<file path="src/rtl/eth_irq_coalescer_pkg.sv">
// Shared types and constants for the Ethernet interrupt coalescer.
// Holds the FSM state encoding, cause bit positions and config reset values.
package eth_irq_pkg;

    typedef enum logic [1:0] {
        IDLE  = 2'd0,
        ACCUM = 2'd1,
        FIRE  = 2'd2,
        GAP   = 2'd3
    } coal_state_e;

    localparam int unsigned CAUSE_RX = 0;
    localparam int unsigned CAUSE_TX = 1;

    localparam int unsigned THRESH_RST  = 1;
    localparam int unsigned TIMEOUT_RST = 0;
    localparam int unsigned GAP_RST     = 0;

endpackage

</file>
<file path="src/rtl/eth_irq_coalescer_if.sv">
// Bundle of the Ethernet core's pending/event signals, CSR config strobes
// and the coalesced interrupt outputs.
interface eth_irq_coalescer_if #(
    parameter int unsigned cnt_width_p   = 8,
    parameter int unsigned timer_width_p = 16
);
    logic                     en_i;
    logic                     rx_pending_i;
    logic                     tx_pending_i;
    logic                     rx_event_i;
    logic                     tx_event_i;
    logic [cnt_width_p-1:0]   thresh_i;
    logic                     thresh_v_i;
    logic [timer_width_p-1:0] timeout_i;
    logic                     timeout_v_i;
    logic [timer_width_p-1:0] gap_i;
    logic                     gap_v_i;
    logic                     irq_ack_i;
    logic                     irq_o;
    logic [1:0]               cause_o;
    logic [cnt_width_p-1:0]   event_cnt_o;

    modport master (
        output en_i, rx_pending_i, tx_pending_i, rx_event_i, tx_event_i,
        output thresh_i, thresh_v_i, timeout_i, timeout_v_i, gap_i, gap_v_i,
        output irq_ack_i,
        input  irq_o, cause_o, event_cnt_o
    );

    modport slave (
        input  en_i, rx_pending_i, tx_pending_i, rx_event_i, tx_event_i,
        input  thresh_i, thresh_v_i, timeout_i, timeout_v_i, gap_i, gap_v_i,
        input  irq_ack_i,
        output irq_o, cause_o, event_cnt_o
    );
endinterface

</file>
<file path="src/rtl/eth_irq_coalescer_timer.sv">
// Clearable, enabled up-counter with an equality match output.
// Saturates at all-ones so a long idle stretch cannot alias back into a match.
module eth_irq_coal_timer #(
    parameter int unsigned width_p = 16
) (
    input  logic               clk_i,
    input  logic               reset_n_i,
    input  logic               clr_i,
    input  logic               inc_i,
    input  logic [width_p-1:0] match_val_i,
    output logic               match_o
);
    logic [width_p-1:0] cnt_d, cnt_q;

    always_comb begin
        cnt_d = cnt_q;
        if (clr_i) begin
            cnt_d = '0;
        end else if (inc_i && (cnt_q != '1)) begin
            cnt_d = cnt_q + {{(width_p-1){1'b0}}, 1'b1};
        end
    end

    always_ff @(posedge clk_i or negedge reset_n_i) begin
        if (!reset_n_i) cnt_q <= '0;
        else            cnt_q <= cnt_d;
    end

    assign match_o = (cnt_q == match_val_i);
endmodule

</file>
<file path="src/rtl/eth_irq_coalescer.sv">
// Merges RX/TX interrupt pending into one registered irq with count-threshold
// and timeout coalescing, plus a minimum quiet gap after each acknowledge.
module eth_irq_coalescer
    import eth_irq_pkg::*;
#(
    parameter int unsigned cnt_width_p   = 8,
    parameter int unsigned timer_width_p = 16
) (
    input  logic                clk_i,
    input  logic                reset_n_i,
    eth_irq_coalescer_if.slave  bus
);
    localparam logic [cnt_width_p-1:0]   CNT_ONE = {{(cnt_width_p-1){1'b0}}, 1'b1};
    localparam logic [timer_width_p-1:0] TMR_ONE = {{(timer_width_p-1){1'b0}}, 1'b1};

    coal_state_e              state_d, state_q;
    logic [cnt_width_p-1:0]   cnt_d, cnt_q;
    logic [1:0]               cause_d, cause_q;
    logic                     irq_d, irq_q;
    logic [cnt_width_p-1:0]   thresh_d, thresh_q;
    logic [timer_width_p-1:0] timeout_d, timeout_q;
    logic [timer_width_p-1:0] gap_d, gap_q;

    logic [1:0]               ev_n;
    logic [cnt_width_p-1:0]   ev_ext;
    logic [cnt_width_p:0]     cnt_sum;
    logic [cnt_width_p-1:0]   cnt_sat;
    logic [cnt_width_p-1:0]   thr_eff;
    logic                     pend;
    logic                     tmo_match, gap_match;
    logic                     do_exit;
    logic [cnt_width_p-1:0]   exit_cnt;

    assign pend    = bus.rx_pending_i | bus.tx_pending_i;
    assign ev_n    = {1'b0, bus.rx_event_i} + {1'b0, bus.tx_event_i};
    assign ev_ext  = {{(cnt_width_p-2){1'b0}}, ev_n};
    assign cnt_sum = {1'b0, cnt_q} + {{(cnt_width_p-1){1'b0}}, ev_n};
    assign cnt_sat = cnt_sum[cnt_width_p] ? '1 : cnt_sum[cnt_width_p-1:0];
    assign thr_eff = (thresh_q == '0) ? CNT_ONE : thresh_q;

    // Timers sit at zero outside their state, so entering the state starts them from 0.
    eth_irq_coal_timer #(.width_p(timer_width_p)) u_tmo_timer (
        .clk_i       (clk_i),
        .reset_n_i   (reset_n_i),
        .clr_i       (!bus.en_i || (state_q != ACCUM)),
        .inc_i       (state_q == ACCUM),
        .match_val_i (timeout_q - TMR_ONE),
        .match_o     (tmo_match)
    );

    eth_irq_coal_timer #(.width_p(timer_width_p)) u_gap_timer (
        .clk_i       (clk_i),
        .reset_n_i   (reset_n_i),
        .clr_i       (!bus.en_i || (state_q != GAP)),
        .inc_i       (state_q == GAP),
        .match_val_i (gap_q - TMR_ONE),
        .match_o     (gap_match)
    );

    always_comb begin
        state_d   = state_q;
        cnt_d     = cnt_q;
        cause_d   = cause_q;
        thresh_d  = bus.thresh_v_i  ? bus.thresh_i  : thresh_q;
        timeout_d = bus.timeout_v_i ? bus.timeout_i : timeout_q;
        gap_d     = bus.gap_v_i     ? bus.gap_i     : gap_q;
        do_exit   = 1'b0;
        exit_cnt  = '0;

        case (state_q)
            IDLE: begin
                cnt_d = '0;
                if (ev_n != 2'd0) begin
                    cnt_d   = ev_ext;
                    state_d = (ev_ext >= thr_eff) ? FIRE : ACCUM;
                end
            end
            ACCUM: begin
                if (!pend) begin
                    state_d = IDLE;
                    cnt_d   = '0;
                end else begin
                    cnt_d = cnt_sat;
                    if ((cnt_sat >= thr_eff) || ((timeout_q != '0) && tmo_match))
                        state_d = FIRE;
                end
            end
            FIRE: begin
                cnt_d = cnt_sat;
                if (bus.irq_ack_i || !pend) begin
                    // Events landing on the ack cycle seed the next batch.
                    cnt_d = ev_ext;
                    if (gap_q != '0) begin
                        state_d = GAP;
                    end else begin
                        do_exit  = 1'b1;
                        exit_cnt = ev_ext;
                    end
                end
            end
            GAP: begin
                cnt_d = cnt_sat;
                if ((gap_q == '0) || gap_match) begin
                    do_exit  = 1'b1;
                    exit_cnt = cnt_sat;
                end
            end
            default: begin
                state_d = IDLE;
                cnt_d   = '0;
            end
        endcase

        if (do_exit) begin
            if (pend && (exit_cnt >= thr_eff)) begin
                state_d = FIRE;
                cnt_d   = exit_cnt;
            end else if (pend && (exit_cnt != '0)) begin
                state_d = ACCUM;
                cnt_d   = exit_cnt;
            end else begin
                state_d = IDLE;
                cnt_d   = '0;
            end
        end

        if (!bus.en_i) begin
            state_d = IDLE;
            cnt_d   = '0;
        end

        // Cause is latched only on a fresh rise, including an immediate re-fire.
        if ((state_d == FIRE) && ((state_q != FIRE) || do_exit)) begin
            cause_d[CAUSE_TX] = bus.tx_pending_i;
            cause_d[CAUSE_RX] = bus.rx_pending_i;
        end

        irq_d = (state_d == FIRE);
    end

    always_ff @(posedge clk_i or negedge reset_n_i) begin
        if (!reset_n_i) begin
            state_q   <= IDLE;
            cnt_q     <= '0;
            cause_q   <= '0;
            irq_q     <= 1'b0;
            thresh_q  <= cnt_width_p'(THRESH_RST);
            timeout_q <= timer_width_p'(TIMEOUT_RST);
            gap_q     <= timer_width_p'(GAP_RST);
        end else begin
            state_q   <= state_d;
            cnt_q     <= cnt_d;
            cause_q   <= cause_d;
            irq_q     <= irq_d;
            thresh_q  <= thresh_d;
            timeout_q <= timeout_d;
            gap_q     <= gap_d;
        end
    end

    assign bus.irq_o       = irq_q;
    assign bus.cause_o     = cause_q;
    assign bus.event_cnt_o = cnt_q;
endmodule

</file>
<file path="src/flat_wrapper.sv">
// flat-port wrapper written by rule: the top's interface ports become plain ports
module eth_irq_coalescer_flat import eth_irq_pkg::*;
#(
    parameter int unsigned cnt_width_p   = 8,
    parameter int unsigned timer_width_p = 16
)
  (clk_i, reset_n_i, bus_en_i, bus_rx_pending_i, bus_tx_pending_i, bus_rx_event_i, bus_tx_event_i, bus_thresh_i, bus_thresh_v_i, bus_timeout_i, bus_timeout_v_i, bus_gap_i, bus_gap_v_i, bus_irq_ack_i, bus_irq_o, bus_cause_o, bus_event_cnt_o);
  eth_irq_coalescer_if #(.cnt_width_p(cnt_width_p), .timer_width_p(timer_width_p)) bus_i ();
  input  logic clk_i;
  input  logic reset_n_i;
  input wire logic [$bits(bus_i.en_i)-1:0] bus_en_i;
  input wire logic [$bits(bus_i.rx_pending_i)-1:0] bus_rx_pending_i;
  input wire logic [$bits(bus_i.tx_pending_i)-1:0] bus_tx_pending_i;
  input wire logic [$bits(bus_i.rx_event_i)-1:0] bus_rx_event_i;
  input wire logic [$bits(bus_i.tx_event_i)-1:0] bus_tx_event_i;
  input wire logic [$bits(bus_i.thresh_i)-1:0] bus_thresh_i;
  input wire logic [$bits(bus_i.thresh_v_i)-1:0] bus_thresh_v_i;
  input wire logic [$bits(bus_i.timeout_i)-1:0] bus_timeout_i;
  input wire logic [$bits(bus_i.timeout_v_i)-1:0] bus_timeout_v_i;
  input wire logic [$bits(bus_i.gap_i)-1:0] bus_gap_i;
  input wire logic [$bits(bus_i.gap_v_i)-1:0] bus_gap_v_i;
  input wire logic [$bits(bus_i.irq_ack_i)-1:0] bus_irq_ack_i;
  output wire logic [$bits(bus_i.irq_o)-1:0] bus_irq_o;
  output wire logic [$bits(bus_i.cause_o)-1:0] bus_cause_o;
  output wire logic [$bits(bus_i.event_cnt_o)-1:0] bus_event_cnt_o;
  assign bus_i.en_i = bus_en_i;
  assign bus_i.rx_pending_i = bus_rx_pending_i;
  assign bus_i.tx_pending_i = bus_tx_pending_i;
  assign bus_i.rx_event_i = bus_rx_event_i;
  assign bus_i.tx_event_i = bus_tx_event_i;
  assign bus_i.thresh_i = bus_thresh_i;
  assign bus_i.thresh_v_i = bus_thresh_v_i;
  assign bus_i.timeout_i = bus_timeout_i;
  assign bus_i.timeout_v_i = bus_timeout_v_i;
  assign bus_i.gap_i = bus_gap_i;
  assign bus_i.gap_v_i = bus_gap_v_i;
  assign bus_i.irq_ack_i = bus_irq_ack_i;
  assign bus_irq_o = bus_i.irq_o;
  assign bus_cause_o = bus_i.cause_o;
  assign bus_event_cnt_o = bus_i.event_cnt_o;
  eth_irq_coalescer #(.cnt_width_p(cnt_width_p), .timer_width_p(timer_width_p)) u_core (.clk_i(clk_i), .reset_n_i(reset_n_i), .bus(bus_i));
endmodule
</file>
<file path="config.mk">
export PLATFORM = ihp-sg13g2
export DESIGN_NAME = eth_irq_coalescer_flat
export DESIGN_NICKNAME = d
export VERILOG_FILES = /design/src/rtl/eth_irq_coalescer_pkg.sv /design/src/rtl/eth_irq_coalescer_if.sv /design/src/rtl/eth_irq_coalescer_timer.sv /design/src/rtl/eth_irq_coalescer.sv /design/src/flat_wrapper.sv
export SDC_FILE = /design/constraint.sdc
export NUM_CORES = 1
export LEC_CHECK = 0
export BUFFER_PORTS_ARGS = -buffer_cell sg13g2_buf_4
export CORE_ASPECT_RATIO = 1.75
export CORE_UTILIZATION = 54
export CTS_CLUSTER_DIAMETER = 200
export CTS_CLUSTER_SIZE = 7
export DETAILED_ROUTE_END_ITERATION = 7
export PLACE_DENSITY = 0.78
export REMOVE_ABC_BUFFERS = 1
export SETUP_SLACK_MARGIN = 0.4
export SLEW_MARGIN = 20
export SYNTH_ARGS = -nofsm -noshare
export SYNTH_HDL_FRONTEND = slang
export SYNTH_SLANG_ARGS = --single-unit
</file>
<file path="constraint.sdc">
create_clock -name clk_i -period 2.2 [get_ports clk_i]
set_input_delay 0.44 -clock clk_i [delete_from_list [all_inputs] [get_ports clk_i]]
set_output_delay 0.44 -clock clk_i [all_outputs]
set_load 0.1 [all_outputs]
</file>
* After elaboration in Yosys (flattened, before gate mapping)
Index checks and enable logic that the tools add are counted.
W data, S select, Z words.
** Cells by class
- Muxes and demuxes :: 33
- Add/sub/neg operators :: 6
- Bitwise logic cells :: 1
- Equal/unequal tests :: 11
- Magnitude comparators :: 3
- Reductions and logical operators :: 23
** Operators with widths (number)
- $mux W8 :: 10
- $mux W16 :: 4
- $add A16 B1 Y16 const B :: 2
- $eq A16 B16 Y1 :: 2
- $ne A16 B16 Y1 const B :: 2
- $pmux W8 S4 :: 1
- $reduce_bool A16 Y1 :: 2
- $sub A16 B1 Y16 const B :: 2
- $mux W2 :: 11
- $ge A8 B8 Y1 :: 2
- $logic_not A16 Y1 :: 1
- $pmux W8 S2 :: 1
- $add A8 B2 Y9 :: 1
- $ge A2 B8 Y1 :: 1
- $logic_not A8 Y1 :: 1
- $reduce_bool A8 Y1 :: 1
- $eq A2 B2 Y1 const B :: 3
- $logic_and A1 B1 Y1 :: 6
- $logic_or A1 B1 Y1 :: 6
- $pmux W2 S3 :: 1
- $reduce_bool A2 Y1 :: 3
- $mux W1 :: 4
- $ne A2 B2 Y1 const B :: 2
- $add A1 B1 Y2 :: 1
- 6 further kinds :: 7
** Storage, ports and cells
- Output and inout port bits :: 11
- Bits in registers :: 85
- Input bits :: 51

* Longest topological paths before layout
Gate-level depths: netlist (run 1).
- Depth in word-level cells :: 13
- Mapped depth :: 14
- Mapped depth without buffers :: 10

* Hierarchy
A second synthesis (run 1) with hierarchy kept.
** Unflattened totals
- Cells, all modules :: 655
- Area total of the unflattened synthesis :: 10241.9 µm²
** By module, submodules not included
- eth_irq_coalescer :: instances 1, area an instance 6565.9 µm², cells an instance 425
- eth_irq_coal_timer :: instances 2, area an instance 1838.0 µm², cells an instance 115

* Least setup slack after synthesis (run 1)
OpenSTA, ideal clock, no wires.
- Path kind :: register -> register
- Start :: register u_core.cnt_q[0] (netlist: u_core.bus.event_cnt_o[0])
- End :: register u_core.cause_q[0] (netlist: u_core.bus.cause_o[0])
- Clock period less this slack :: 2.271 ns
- Path buffers :: 3
- Library setup time :: 0.126 ns
- Data required time :: 2.074 ns
- Cell stages (with the launch flop) :: 14
- Setup slack :: -0.071 ns
- Arrival :: 2.145 ns
- Cells stage by stage :: dfrbpq_1 > buf_1 > a21o_1 > buf_2 > and4_1 > buf_2 > mux2_1 > a22oi_1 > nand4_1 > a221oi_1 > or2_1 > a22oi_1 > nor4_2 > mux2_1
** Between the ends
- Cells in the longest elaborated chain, start to end :: 12
- Elaborated cells on any way between the ends :: 19
- Classes of those cells :: 1 x add/sub; 2 x order compare; 1 x eq/ne; 10 x mux; 5 x reduce/logical
** RTL lines
- start, declared :: line eth_irq_coalescer.sv:17 : logic [cnt_width_p-1:0] cnt_d, cnt_q;
- start signal, assigned :: line eth_irq_coalescer.sv:152 : cnt_q <= cnt_d;
- $add A8 B2 Y9 (*) :: line eth_irq_coalescer.sv:37 : assign cnt_sum = {1'b0, cnt_q} + {{(cnt_width_p-1){1'b0}}, ev_n};
- $mux W8 (*) :: line eth_irq_coalescer.sv:38 : assign cnt_sat = cnt_sum[cnt_width_p] ? '1 : cnt_sum[cnt_width_p-1:0];
- branches (longest 6 deep; another with $ge A8 B8 Y1)
- $mux W2 (*) :: line eth_irq_coalescer.sv:114 : if (do_exit) begin
- $mux W2 (*) :: line eth_irq_coalescer.sv:127 : if (!bus.en_i) begin
- $eq A2 B2 Y1 (*) :: line eth_irq_coalescer.sv:133 : if ((state_d == FIRE) && ((state_q != FIRE) || do_exit)) begin
- $logic_and A1 B1 Y1 (*) :: line eth_irq_coalescer.sv:133
- end signal, assigned :: line eth_irq_coalescer.sv:153 : cause_q <= cause_d;
- end, declared :: line eth_irq_coalescer.sv:18 : logic [1:0] cause_d, cause_q;
Every way passes the cells marked *.
A chain may end at the register's enable or synchronous reset.

* Worst setup path after layout (run 1)
- Start :: register u_core.gap_q[8]
- End :: register u_core.cause_q[0] (netlist: u_core.bus.cause_o[0])
** Between the ends
- Cells in the longest elaborated chain, start to end :: 13
- Elaborated cells on any way between the ends :: 27
- Classes of those cells :: 1 x add/sub; 1 x order compare; 2 x eq/ne; 15 x mux; 8 x reduce/logical
** RTL lines
- start, declared :: line eth_irq_coalescer.sv:22 : logic [timer_width_p-1:0] gap_d, gap_q;
- start signal, assigned :: line eth_irq_coalescer.sv:149 : gap_q <= timer_width_p'(GAP_RST);
- start signal, assigned :: line eth_irq_coalescer.sv:157 : gap_q <= gap_d;
- branches (longest 12 deep; another with $sub A16 B1 Y16)
- $logic_and A1 B1 Y1 (*) :: line eth_irq_coalescer.sv:133
Marked as above.

==> metrics.txt, run 1 <==
status complete, but fails checks; failing checks max-fanout violations, negative setup slack; number of port buffers 61; DRC viols 0; CP startpoint u_core.gap_q[8]$_DFFE_PN0P_; CTS tree done; max-slew violations 0; Rows 48; fin crit period 2.23 ns; Yosys reg bits 85; Max-slew headroom 82.8%; prevailing post-synth register cell dfrbpq_1; Syn Inst Count 724; Unique masters post-synth 34; clock latency on the worst-skew pair 0.30 ns; top cells by area, synth dfrbpq_1 39%, mux2_1 7.5%, nor2_1 5.0%; post-synthesis mux area share 7.69%; CP Launch Type flop; delay of the slowest critical-path stage 0.27 ns; hpwl dp 18.0 mm; CP top delay family simple AND/OR/NAND/NOR gates; Simple-Gate Fraction of Synth Area 28.4%; maximum VDD drop 9.68 mV; largest family of logic cells by synthesized area simple AND/OR/NAND/NOR gates; Final #Nets 914; antenna viol nets, final 0; most used cell, CP nor4_2; GP Congestion 0.526; cts bufs inserted 17; Setup WS post-layout -0.0269 ns; Tcrit/Tclk final 101%; CTS H-tree lvls 4; Worst-Margin Slew 0.431 ns; Clock Root Buffer buf_8; Critical R2R Capture u_core.bus.cause_o[0]$_DFFE_PN0P_; drt total wl 23.0 mm; total leakage power 0.487 µW; Yosys top cell by area dfrbpq_1; complex-gate fraction of the synthesized area 12.3%; Bufs and invs on worst path 2; Syn Area/Cell 14.7 µm²; GR Overflow Total 0; DIE HEIGHT 221 µm; vias in the first global route 5478; crit-path cells or3_1, nor4_2, buf_2, nand4_1, nand3b_1, and4_2, buf_8, a22oi_1, o21ai_1, a221oi_1, nor4_2, mux2_1; CP endpoint u_core.bus.cause_o[0]$_DFFE_PN0P_; Initial Util 55.5%; Setup-failing EPs final 2; Clk pin slew, worst setup/hold paths 0.03 ns; RSZ-0062 raised after global routing yes; Crit Path Class flop to flop; 1st-iter DRT viols 484; setup TNS -0.0537 ns; Final Hold Fails 0; Crit-path slowest cell and4_2; # IOs 62; Syn-to-layout area delta 20.6%; largest net degree at the start of global routing 17; CTS Hold Bufs 0; Well Taps 0; post-synth top area share 39.1%; max-fanout violation count 1; max cap viols 0; RR Startpoint u_core.gap_q[8]$_DFFE_PN0P_; crit path max fanout 6; layout cell share with drive strength beyond 1 14.3%; post-synthesis sequential area ratio 39.1%; clock sinks 85; drt pass-1 iters 5; Fin Hold WS 0.290 ns; reg2reg setup slack -0.03 ns; die width 141 µm; initial antenna violation count 0; Pwr per Cell Area 334 nW/µm²; core box area 19200 µm²; XOR/XNOR Fraction of Synth Area 6.00%; R2R cell count 12; vias per cell 6.85; synthesized cell area 10600 µm²; Levels on crit path 12; Hold Path Stages 2; Max Clock Freq 449 MHz; GR Util All Layers 9.99%; die area 31100 µm²; Max Buffers Root-to-Sink 2; top-count cell post-synth dfrbpq_1; Vias 5974; YS warnings 1; # diodes 0; first-pass GRT wire length 35.4 mm; Crit path arrival time 2.41 ns; fillers 902; Setup Skew 0.00638 ns; Synth top cells by count 85 x dfrbpq_1, 74 x nor2_1, 64 x nand2_1; Req. time, crit path 2.38 ns; post-DR wirelength/cell 26.4 µm; pre-CTS WS -0.0833 ns; Worst setup EP type flop; final core utilization 67.0%; hold crit path type primary input to flop
placed cells by master, fill, tap and decap left out, types with 16 or more instances in the layout:
master    netlist  final
mux2_1         44     44
buf_16          0     16
o21ai_1        58     58
nand2b_1       19     19
nand2_1        64     64
buf_1          36     98
nor2_1         74     69
and2_1         16     16
dfrbpq_1       85     79
nor2b_1        20     20
nand3_1        27     27
a22oi_1        17     17
xor2_1         19     19
buf_4           6     61
nor3_1         23     22
inv_1          35     46
a21oi_1        32     28
nand4_1        25     25
xnor2_1        25     25
repair_timing:
item / 4_1_cts / 5_1_grt
resized for setup: 16 / 17
pin swaps: 15 / 14
setup buffers: 12 / 17
endpoints found under the setup margin: 16 / 21
worst register-to-register path: cells and delay by family (launching register included):
kind | cells | stage delay [ns]
flops | 1 | 0.20
mux | 1 | 0.20
simple gates | 6 | 1.09
buf+inv | 2 | 0.24
compound gates | 3 | 0.37
through the flow:
| step | instance area [µm²] | total power, µW | cells |
|---|---|---|---|
| after floorplan | 10100 | 2480 | 670 |
| after global placement | 11700 | 2650 | 815 |
| after detailed placement | 11700 | 2670 | 815 |
| after CTS | 12600 | 4290 | 855 |
| after global routing | 12800 | 4410 | 872 |
| final | 12800 | 4280 | 872 |
sequential cells by signal, summed over array words and instances (netlist names):
| name | flops |
|---|---|
| u_core.gap_q | 16 |
| u_core.timeout_q | 16 |
| u_core.u_gap_timer.cnt_q | 16 |
| u_core.u_tmo_timer.cnt_q | 16 |
| u_core.bus.event_cnt_o | 8 |
| u_core.thresh_q | 8 |
| u_core.bus.cause_o | 2 |
| u_core.state_q | 2 |
| u_core.bus.irq_o | 1 |
logic make-up after synthesis:
group | count (synthesis)
AO/OA/AOI/OAI | 129
AND/OR/NAND/NOR | 332
flip-flops | 85
multiplexers | 45
buffers and inverters | 89
XOR/XNOR | 44
power breakdown:
part | switching [µW] | internal [µW]
logic | 237 | 215
registers | 61.8 | 2170
clock network | 498 | 1100
total | 797 | 3490
cell type report:
type	count	area, µm²	area share [%]
sequential	85	4170	32.5
clock inverter	11	59.9	0.466
clock buffer	17	749	5.84
timing repair buffer	174	1780	13.8
inverter	35	191	1.48
multi-input combinational	550	5880	45.8
worst min path at each step:
| stage | startpoint | to | slack, ns |
|---|---|---|---|
| after global routing | bus_thresh_i[0] | u_core.thresh_q[0]$_DFFE_PN1P_ | 0.27 |
| after detailed placement | u_core.bus.cause_o[1]$_DFFE_PN0P_ | u_core.bus.cause_o[1]$_DFFE_PN0P_ | 0.32 |
| after global placement | u_core.bus.cause_o[0]$_DFFE_PN0P_ | u_core.bus.cause_o[0]$_DFFE_PN0P_ | 0.32 |
| after floorplan | u_core.u_gap_timer.cnt_q[0]$_DFFE_PN0P_ | u_core.u_gap_timer.cnt_q[0]$_DFFE_PN0P_ | 0.29 |
| after CTS | bus_thresh_i[0] | u_core.thresh_q[0]$_DFFE_PN1P_ | 0.27 |
| final | bus_thresh_i[0] | u_core.thresh_q[0]$_DFFE_PN1P_ | 0.29 |
routing by layer:
layer / track usage (%) / wire, µm / part of all wire (%)
Metal5: 0 / 4 / 0.017
Metal2: 28.3 / 12300 / 54
Metal4: 1.59 / 2770 / 12
Metal3: 12.1 / 7900 / 34
No activity file was read; power rests on OpenSTA's default activity.
==> inputs of run 2 (changes only) <==
- SYNTH_HIERARCHICAL: default -> 1
==> run 2 against run 1 <==
Net effect:
- the run still ends with max-fanout violations, negative setup slack unresolved
- utilization is 1.5 points higher
- sequential cell count stayed put
- clock power hardly changed
- non-clock buffer count is 24 higher
- register-to-register slack worse by 0.64 ns
- critical endpoint is now u_core/bus.cause_o[1]$_DFFE_PN0P_
- highest routed layer is now Metal4
==> metrics.txt, run 2 <==
Hold Startpoint bus_thresh_i[0] (unchanged); failing checks max-fanout violations, negative setup slack (unchanged); vias in the first global route 5273 (was 5478); Post-Layout Inst Area 12600 µm² (was 12800 µm²); storage element area 4170 µm² (about the same); post-synth top area share 40.7% (was 39.1%); clock sinks 85 (unchanged); Yosys top cell by area dfrbpq_1 (unchanged); top-count cell post-synth dfrbpq_1 (unchanged); reg2reg setup slack -0.67 ns (was -0.03 ns); final core utilization 68.5% (was 67.0%); max-slew violations 0 (unchanged); Initial Util 55.6% (was 55.5%); area taken by multi-input logic gates 5540 µm² (was 5880 µm²); clock latency on the worst-skew pair 0.30 ns (about the same); Synth top cells by count 85 x dfrbpq_1, 59 x o21ai_1, 50 x a21oi_1 (was 85 x dfrbpq_1, 74 x nor2_1, 64 x nand2_1); drt pass-1 iters 5 (unchanged); Setup WS post-layout -0.670 ns (was -0.0269 ns); # IOs 62 (unchanged); synthesized cell area 10200 µm² (was 10600 µm²); crit-path cells nor4_2, buf_1, buf_1, buf_1, buf_1, buf_2, nand2b_1, xnor2_1, xnor2_1, nand4_1, nor4_2, buf_2, and2_2, nand3b_1, a22oi_1, a21oi_2, a221oi_1, a221oi_1, a221oi_1, buf_2, mux2_1 (was or3_1, nor4_2, buf_2, nand4_1, nand3b_1, and4_2, buf_8, a22oi_1, o21ai_1, a221oi_1, nor4_2, mux2_1); Final #Nets 886 (was 914); Syn Inst Count 655 (was 724); top cells by area, synth dfrbpq_1 41%, mux2_1 7.3%, xnor2_1 6.2% (was dfrbpq_1 39%, mux2_1 7.5%, nor2_1 5.0%); most used cell, CP buf_1 (was nor4_2); total leakage power 0.445 µW (was 0.487 µW); post-place instance area 11600 µm² (was 11700 µm²); Crit-path slowest cell a221oi_1 (was and4_2); RR Startpoint u_core/gap_q[0]$_DFFE_PN0P_ (was u_core.gap_q[8]$_DFFE_PN0P_); largest net degree at the start of global routing 17 (unchanged); crit path max fanout 4 (was 6); Max Clock Freq 348 MHz (was 449 MHz); post-DR wirelength/cell 25.7 µm (was 26.4 µm); Setup Skew 0.00453 ns (was 0.00638 ns); CTS H-tree lvls 4 (unchanged); RSZ-0062 raised after global routing yes (unchanged); Worst-Margin Slew 0.321 ns (was 0.431 ns); Clock Root Buffer buf_8 (unchanged); maximum VDD drop 4.28 mV (was 9.68 mV); die area 30200 µm² (was 31100 µm²); Setup-failing EPs final 13 (was 2); die width 139 µm (was 141 µm); CTS tree done (unchanged); status complete, but fails checks (unchanged); Clk pin slew, worst setup/hold paths 0.03 ns (about the same); drt total wl 21.7 mm (was 23.0 mm); hold crit path type primary input to flop (unchanged); most frequent cells in the layout 124 x buf_1, 83 x dfrbpq_1, 61 x buf_4 (was 98 x buf_1, 79 x dfrbpq_1, 69 x nor2_1); DRC viols 0 (unchanged); R2R cell count 21 (was 12); cts bufs inserted 17 (unchanged); Critical R2R Capture u_core/bus.cause_o[1]$_DFFE_PN0P_ (was u_core.bus.cause_o[0]$_DFFE_PN0P_); max cap viols 0 (unchanged); Worst setup EP type flop (unchanged); setup TNS -5.63 ns (was -0.0537 ns); layout cell share with drive strength beyond 1 14.3% (about the same); hpwl dp 16.8 mm (was 18.0 mm); Rows 47 (was 48); commonest non-fill, non-tap cell in the layout buf_1 (unchanged); GR Util All Layers 9.87% (was 9.99%); post-synthesis sequential area ratio 40.7% (was 39.1%); Tcrit/Tclk final 130% (was 101%); core box area 18400 µm² (was 19200 µm²); GR Overflow Total 0 (unchanged); Max-slew headroom 87.2% (was 82.8%); vias per cell 6.63 (was 6.85); fillers 881 (was 902); Syn-to-layout area delta 23.1% (was 20.6%); number of port buffers 61 (unchanged); 1st-iter DRT viols 385 (was 484); Yosys reg bits 85 (unchanged); Unique masters post-synth 36 (was 34); Well Taps 0 (unchanged); prevailing post-synth register cell dfrbpq_1 (unchanged); Req. time, crit path 2.38 ns (about the same); Max Buffers Root-to-Sink 2 (unchanged); delay of the slowest critical-path stage 0.19 ns (was 0.27 ns); fin crit period 2.87 ns (was 2.23 ns); CP Launch Type flop (unchanged); max-fanout violation count 1 (unchanged); # diodes 0 (unchanged); YS warnings 6 (was 1); Crit path arrival time 3.05 ns (was 2.41 ns); Pwr per Cell Area 343 nW/µm² (was 334 nW/µm²); Syn Area/Cell 15.6 µm² (was 14.7 µm²); GP Congestion 0.510 (was 0.526); Hold Path Stages 2 (unchanged); Vias 5593 (was 5974); first-pass GRT wire length 34.3 mm (was 35.4 mm); Final Hold Fails 0 (unchanged); antenna viol nets, final 0 (unchanged); initial antenna violation count 0 (unchanged); Crit Path Class flop to flop (unchanged); hold endpoint u_core/thresh_q[0]$_DFFE_PN1P_ (was u_core.thresh_q[0]$_DFFE_PN1P_); DIE HEIGHT 217 µm (was 221 µm)
==> run 2: timing repair <==
item / 4_1_cts / 5_1_grt
endpoints found under the setup margin: 13 / 13
setup buffers: 10 / 4
endpoints found under the hold margin: 0 / 0
hold buffers: 0 / 0
pin swaps: 19 / 12
gates resized for setup: 13 / 7
==> run 2: cells by family (layout without fill, tap and decap cells) <==
family | after synthesis | after routing | share of synthesized area, %
AO/OA/AOI/OAI | 140 | 140 | 13.6
flip-flops | 85 | 85 | 40.7
XOR/XNOR | 58 | 58 | 8.22
buffers and inverters | 72 | 261 | 5.97
multiplexers | 41 | 41 | 7.26
AND/OR/NAND/NOR | 259 | 259 | 24.3
==> run 2: how the worst max path moves through the flow <==
stage | end | from
2_1_floorplan | u_core/bus.cause_o[0]$_DFFE_PN0P_ | u_core/gap_q[0]$_DFFE_PN0P_
3_3_place_gp | u_core/bus.cause_o[1]$_DFFE_PN0P_ | u_core/gap_q[6]$_DFFE_PN0P_
3_5_place_dp | u_core/bus.cause_o[1]$_DFFE_PN0P_ | u_core/gap_q[0]$_DFFE_PN0P_
4_1_cts | u_core/bus.cause_o[1]$_DFFE_PN0P_ | u_core/gap_q[3]$_DFFE_PN0P_
5_1_grt | u_core/bus.cause_o[1]$_DFFE_PN0P_ | u_core/gap_q[1]$_DFFE_PN0P_
6_report | u_core/bus.cause_o[1]$_DFFE_PN0P_ | u_core/gap_q[0]$_DFFE_PN0P_
==> run 2: cell type report <==
type | count | share of cell area, %
multi-input cells | 498 | 43.9
flip-flops and latches | 85 | 33.1
repair buffers | 198 | 15.1
clock buffers | 17 | 5.94
inverters | 35 | 1.53
clock inverters | 11 | 0.475
==> run 2: layer usage <==
metal / part of all wire [%] / vias to the layer above / global-route usage [%] / routed length, µm
Metal2: 54 / 2519 / 27.7 / 11700
Metal3: 37 / 309 / 12.3 / 8000
Metal1: - / 2765 / - / -
Metal5: 0 / - / 0 / 0
Metal4: 9.4 / 0 / 1.54 / 2050
==> run 2: per-stage QoR <==
stage	hold WS (ns)	total power, µW	setup WS [ns]	cells
after CTS	0.275	4340	-0.645	840
after floorplan	0.301	2500	-0.487	618
after detailed placement	0.324	2710	-0.735	802
after global placement	0.314	2700	-0.555	802
after global routing	0.267	4450	-0.898	844
final	0.290	4330	-0.670	844
==> run 2: worst max-delay path, delay by kind of cell, from the launching register on <==
kind / cells / cell delay (ns)
AOI/OAI and AO/OA: 5 / 0.79
and+or+nand+nor: 6 / 0.71
buffers and inverters: 7 / 0.67
xor gates and xnor gates: 2 / 0.24
DFF: 1 / 0.18
muxes: 1 / 0.16
==> run 2: report_power, final <==
group,internal (µW),switching (µW)
sequential,2180,44.9
clock,1100,507
combinational,224,271
